**src/rtl/fetch_pkg.sv**
```systemverilog
// Shared types and constants for the instruction-fetch controller.
package fetch_pkg;

  typedef enum logic [1:0] {
    BOOT = 2'd0,
    RUN  = 2'd1,
    HALT = 2'd2
  } fetch_state_t;

  typedef struct packed {
    logic [31:0] pc;
    logic [31:0] inst;
  } fetch_entry_t;

  localparam logic [31:0] PC_STEP = 32'd4;

endpackage

```
**src/rtl/fetch_queue.sv**
```systemverilog
// Small synchronous FIFO of fetch entries; clear wins over push, push+pop when full is legal.
module fetch_queue
  import fetch_pkg::*;
#(
  parameter int DEPTH = 2
) (
  input  logic                       clk,
  input  logic                       i_rst_n,
  input  logic                       i_push,
  input  logic                       i_pop,
  input  logic                       i_clear,
  input  fetch_entry_t               i_din,
  output fetch_entry_t               o_dout,
  output logic                       o_full,
  output logic                       o_empty,
  output logic [$clog2(DEPTH+1)-1:0] o_count
);

  localparam int PW = (DEPTH > 1) ? $clog2(DEPTH) : 1;
  localparam int CW = $clog2(DEPTH + 1);
  localparam logic [CW-1:0] FULL_CNT = CW'(DEPTH);
  localparam logic [PW-1:0] LAST_PTR = PW'(DEPTH - 1);

  fetch_entry_t  r_mem [DEPTH];
  logic [PW-1:0] r_rd;
  logic [PW-1:0] r_wr;
  logic [CW-1:0] r_count;

  logic w_do_pop;
  logic w_do_push;

  assign w_do_pop  = i_pop && (r_count != '0);
  assign w_do_push = i_push && ((r_count != FULL_CNT) || w_do_pop);

  always_ff @(posedge clk or negedge i_rst_n) begin
    if (!i_rst_n) begin
      r_rd    <= '0;
      r_wr    <= '0;
      r_count <= '0;
    end else if (i_clear) begin
      r_rd    <= '0;
      r_wr    <= '0;
      r_count <= '0;
    end else begin
      if (w_do_pop) begin
        r_rd <= (r_rd == LAST_PTR) ? '0 : r_rd + 1'b1;
      end
      if (w_do_push) begin
        r_wr <= (r_wr == LAST_PTR) ? '0 : r_wr + 1'b1;
      end
      case ({w_do_push, w_do_pop})
        2'b10:   r_count <= r_count + 1'b1;
        2'b01:   r_count <= r_count - 1'b1;
        default: r_count <= r_count;
      endcase
    end
  end

  // Storage needs no reset: the head is only observed while the queue is non-empty.
  always_ff @(posedge clk) begin
    if (w_do_push && !i_clear) begin
      r_mem[r_wr] <= i_din;
    end
  end

  assign o_dout  = r_mem[r_rd];
  assign o_full  = (r_count == FULL_CNT);
  assign o_empty = (r_count == '0);
  assign o_count = r_count;

endmodule

```
**src/rtl/fetch_ctrl.sv**
```systemverilog
// Instruction-fetch controller: PC, fetch FSM (BOOT/RUN/HALT), branch redirect, fetch queue.
// Optional perf counters fetch_cnt/stall_cnt are built when FETCH_PERF_CNT_EN is defined.
module fetch_ctrl
  import fetch_pkg::*;
#(
  parameter logic [31:0] RESET_PC    = 32'd0,
  parameter int          QUEUE_DEPTH = 2,
  parameter logic [31:0] HALT_WORD   = 32'h0000_0000
) (
  input  logic        clk,
  input  logic        rst,
  output logic [31:0] PC,
  input  logic [31:0] Instruction,
  input  logic        br_taken,
  input  logic [31:0] br_target,
  output logic        out_valid,
  input  logic        out_ready,
  output logic [31:0] out_inst,
  output logic [31:0] out_pc,
  output logic        halted,
  output logic [1:0]  dbg_state
`ifdef FETCH_PERF_CNT_EN
  ,
  output logic [31:0] fetch_cnt,
  output logic [31:0] stall_cnt
`endif
);

  localparam int CW = $clog2(QUEUE_DEPTH + 1);

  fetch_state_t r_state;
  logic [31:0]  r_pc;
  logic         r_halted;

  fetch_entry_t w_head;
  fetch_entry_t w_new;
  logic         w_full;
  logic         w_empty;
  logic [CW-1:0] w_q_count;
  logic         w_pop;
  logic         w_push;
  logic         w_clear;
  logic         w_in_run;
  logic         w_is_halt;
  logic         w_unused;

  assign w_in_run  = (r_state == RUN);
  assign w_pop     = !w_empty && out_ready;
  assign w_clear   = br_taken && (r_state != BOOT);
  // A full queue still accepts the fetch when decode drains the head this cycle.
  assign w_push    = w_in_run && !br_taken && (!w_full || w_pop);
  assign w_is_halt = (Instruction == HALT_WORD);
  assign w_new     = '{pc: r_pc, inst: Instruction};
  assign w_unused  = ^{br_target[1:0], w_q_count};

  fetch_queue #(
    .DEPTH (QUEUE_DEPTH)
  ) u_queue (
    .clk     (clk),
    .i_rst_n (rst),
    .i_push  (w_push),
    .i_pop   (w_pop),
    .i_clear (w_clear),
    .i_din   (w_new),
    .o_dout  (w_head),
    .o_full  (w_full),
    .o_empty (w_empty),
    .o_count (w_q_count)
  );

  always_ff @(posedge clk or negedge rst) begin
    if (!rst) begin
      r_state  <= BOOT;
      r_pc     <= RESET_PC;
      r_halted <= 1'b0;
    end else begin
      case (r_state)
        BOOT: r_state <= RUN;
        default: begin
          if (br_taken) begin
            r_state  <= RUN;
            r_pc     <= {br_target[31:2], 2'b00};
            r_halted <= 1'b0;
          end else if (w_push) begin
            if (w_is_halt) begin
              r_state  <= HALT;
              r_halted <= 1'b1;
            end else begin
              r_pc <= r_pc + PC_STEP;
            end
          end
        end
      endcase
    end
  end

`ifdef FETCH_PERF_CNT_EN
  logic [31:0] r_fetch_cnt;
  logic [31:0] r_stall_cnt;

  always_ff @(posedge clk or negedge rst) begin
    if (!rst) begin
      r_fetch_cnt <= '0;
      r_stall_cnt <= '0;
    end else begin
      if (w_push && (r_fetch_cnt != 32'hFFFF_FFFF)) begin
        r_fetch_cnt <= r_fetch_cnt + 32'd1;
      end
      if (w_in_run && !w_push && (r_stall_cnt != 32'hFFFF_FFFF)) begin
        r_stall_cnt <= r_stall_cnt + 32'd1;
      end
    end
  end

  assign fetch_cnt = r_fetch_cnt;
  assign stall_cnt = r_stall_cnt;
`endif

  assign PC        = r_pc;
  assign halted    = r_halted;
  assign dbg_state = r_state;
  assign out_valid = !w_empty;
  assign out_inst  = w_empty ? 32'd0 : w_head.inst;
  assign out_pc    = w_empty ? 32'd0 : w_head.pc;

endmodule

```
**config.mk**
```make
export PLATFORM = asap7
export DESIGN_NAME = fetch_ctrl
export DESIGN_NICKNAME = d
export VERILOG_FILES = /design/src/rtl/fetch_pkg.sv /design/src/rtl/fetch_queue.sv /design/src/rtl/fetch_ctrl.sv
export SDC_FILE = /design/constraint.sdc
export NUM_CORES = 1
export LEC_CHECK = 0
export ABC_AREA = 1
export CELL_PAD_IN_SITES_DETAIL_PLACEMENT = 0
export CELL_PAD_IN_SITES_GLOBAL_PLACEMENT = 1
export CORE_MARGIN = 3
export CORE_UTILIZATION = 30
export CORNER = TC
export CTS_CLUSTER_SIZE = 25
export DETAILED_ROUTE_END_ITERATION = 8
export DONT_BUFFER_PORTS = 1
export GPL_TIMING_DRIVEN = 0
export PLACE_DENSITY = 0.63
export SYNTH_ARGS = -nofsm -noshare
export SYNTH_HDL_FRONTEND = slang
export SYNTH_SLANG_ARGS = --single-unit
```
**constraint.sdc**
```tcl
# times in ps, capacitances in fF
create_clock -name clk -period 390 [get_ports clk]
set_input_delay 78 -clock clk [delete_from_list [all_inputs] [get_ports clk]]
set_output_delay 78 -clock clk [all_outputs]
set_load 1 [all_outputs]
```
==> metrics.md <==
| Metric | Value |
|---|---|
| Leak Pwr | 101.9 nW |
| Critical path's slowest cell | DFFASRHQNx1 |
| Crit-path leading delay family | flip-flops |
| Post-layout nets | 1131 |
| CTS Buf Count | 17 |
| CTS clk-pin slew, worst paths | 17 ps |
| Die H | 26.45 microns |
| Placed Cells | 1157 |
| Highest Clock Rate | 2.699 GHz |
| Int Pwr | 1.384 mW |
| Clk pwr share | 0.226 |
| Vias | 8606 |
| Vias in the first global route | 7941 |
| Vias per inst | 7.031 |
| Critical path peak fanout | 10 |
| Fraction of layout cells with a size suffix above 1 | 0.1887 |
| Worst path max stage delay | 69 ps |
| Buf/Inv on CP | 2 |
| Final worst-path cycle share | 0.9501 |
| N_diodes | 0 |
| Bufs on Longest Clock Path | 2 |
| Synth cell types | 22 |
| Outcome | completed |
| Post-DRT Antenna Nets | 0 |
| # DRC | 0 |
| Wirelength per Cell | 2.982 microns |
| HP Class | in -> reg |
| Avg Cell Area, Syn | 0.1293 sq um |
| Critical path class | reg -> out |
| Setup Viol. Count Final | 0 |
| Tot GR Track Use | 0.06182 |
| CTS H-tree lvls | 4 |
| WHS Path Cells | 3 |
| Worst setup EP type | primary output |
| Net Switching | 0.7791 mW |
| Most common cell after layout, fill and taps aside | NOR2x1 |
| Multi-input gate area in the final layout | 68.31 sq um |
| First-pass GRT wire length | 5.184 mm |
| DIE WIDTH | 26.45 microns |
| Initial DRC Count | 133 |
| Setup TNS | 0 ps |
| Worst EP arrival | 293 ps |
| Worst path cell trace | NAND2x2 > INVx4 > BUFx3 > AO21x1 > AOI21x1 |
| Compound-gate portion of the synthesized area | 0.2753 |
| Overflow after GRT | 0 |
| Fin Clk Skew | 6.200 ps |
| Core Area | 407.8 sq um |
| Power Total | 2.163 mW |
| Max cap viols | 0 |
| Layout area overhead | 11.97% |
| Clock Sink Count | 161 |
| Syn Inst Count | 970 |
| Switch share | 0.3602 |
| Finished Cell Area | 140.5 sq um |
| Adder-cell share of the synthesized area | 0 |
| Combinational share of power | 0.367 |
| Port Buffers | 0 |
| Worst Tran Pin Value | 198.7 ps |
| Clk Tree Root Cell | BUFx4 |
| DR pass1 iterations | 4 |
| Total wire length | 3.650 mm |
| P per Cell Area | 15400 mW/mm^2 |
| Max rail drop VDD | 3.608 mV |
| Post-DP HPWL | 2.750 mm |
| Core Rows | 74 |
| Largest family of logic cells by synthesized area | compound AO/OA/AOI/OAI gates |
| Post-synthesis simple-gate area fraction | 0.2444 |
| Initial Util | 0.3076 |
| Non-filler cells, final | 1224 |
| Largest net degree at the start of global routing | 38 |
| Synth warn | 1 |
| FF/Latch Area | 50.18 sq um |
| Skew-Pair Late Insertion Delay | 87 ps |
| Mapped cell area | 125.4 sq um |
| Fin Hold WS | 10.15 ps |
| Flops & latches, synth | 161 |
| I/O pin cnt | 168 |
| Type of origin of the critical path | register |
| Fill count | 2039 |
| Clock tree from TritonCTS | built |
| Hold Violations, Final | 0 |
| Commonest cells after routing, fill and taps aside | NOR2x1 (197), AO21x1 (194), DFFHQNx1 (124) |
| R2r worst-path depth | 8 |
| Register-to-register setup slack | 43 ps |
| DIE AREA | 699.5 sq um |
| Placer Congestion | 0.5440 |
| Pins Over Slew Limit | 0 |
| Relative slew slack | 0.3791 |
| CP required | 312 ps |
| Post-DP Area | 131.5 sq um |
| Xor/xnor cell area share of the yosys netlist | 0.02429 |
| Share of the yosys chip area belonging to registers | 0.4000 |
| Part of the power in registers | 0.407 |
| RSZ-0062 raised after global routing | yes |
| Fin crit period | 370.5 ps |
| WP depth | 5 |
==> state kept, by name (all words and copies together), names as in the netlist <==
signal,cells
PC,30
dbg_state,2
halted,1
u_queue.o_count,2
u_queue.r_mem,124
u_queue.r_rd,1
u_queue.r_wr,1
==> worst paths after layout <==
path | start | to
max reg2reg | u_queue.o_count[0] | u_queue.r_mem[0][46]
min reg2reg | dbg_state[0] | dbg_state[0]
max in group asynchronous | rst | dbg_state[1]
min in group asynchronous | rst | PC[2]
max | u_queue.o_count[0] | out_pc[3]
min | br_target[17] | PC[17]
==> metal layers <==
metal	part of all wire	global-route usage	up-vias	wire, microns
M5	0.045	0.01959	0	164
M4	0.12	0.03818	115	429
M7	0	0	-	0
M3	0.45	0.1159	402	1650
M2	0.38	0.1297	4765	1405
M1	-	-	3324	-
M6	0	0	0	0
==> area by class of cell <==
| class | count | area share |
|---|---|---|
| Buffer | 65 | 0.03540 |
| Clock buffer | 25 | 0.03716 |
| Clock inverter | 7 | 0.006124 |
| Inverter | 48 | 0.01588 |
| Multi-Input combinational cell | 694 | 0.4863 |
| Sequential cell | 161 | 0.3573 |
| Tap cell | 148 | 0.03072 |
| Tie cell | 41 | 0.01277 |
| Timing Repair Buffer | 35 | 0.01837 |
==> power groups by stage <==
stage	combinational [mW]	clock [mW]	sequential (mW)
4_1_cts	0.810	0.498	0.881
3_3_place_gp	0.786	0	0.896
5_1_grt	0.853	0.512	0.891
6_report	0.794	0.489	0.880
3_5_place_dp	0.788	0	0.897
2_1_floorplan	0.671	0	0.884
==> worst min-delay path: cells and delay by family <==
family / cells / cell delay (ps)
AOI/OAI and AO/OA: 2 / 17
and+or+nand+nor: 1 / 16
==> synth_stat cells (all sizes together) <==
cell         n  area share
DFFASRHQN   37        0.11
BUF         65       0.038
AND2        14      0.0098
OA21         3      0.0024
INV         48       0.017
AO21       194        0.14
TIELO        1     0.00035
AND3         4      0.0028
NAND3       23       0.029
OR2         26       0.018
XNOR2        1      0.0013
NAND2       65       0.046
NOR2       197        0.14
XOR2        18       0.023
DFFHQN     124        0.29
AOI21       87       0.081
OAI21       61       0.057
TIEHI        1     0.00035
OR3          1     0.00070
==> metrics by stage <==
step	setup WS, ps	utilization
2_1_floorplan	86.85	-
3_3_place_gp	34.37	0.3224
6_report	19.48	0.3444
5_1_grt	-0.8510	0.3444
4_1_cts	2.655	0.3440
3_5_place_dp	34.19	0.3224
==> cell families after synthesis <==
| family | count (synthesis) |
|---|---|
| buf+inv | 113 |
| other cells | 2 |
| xor+xnor | 19 |
| flops | 161 |
| simple gates | 330 |
| compound gates | 345 |
==> timing repair <==
item,4_1_cts,5_1_grt
setup buffers,2,0
setup endpoints to repair,62,45
pin swaps,0,1
hold buffers,33,0
endpoints found under the hold margin,101,0
resized for setup,9,8
Note: power is estimated with default switching activity, not from simulation.
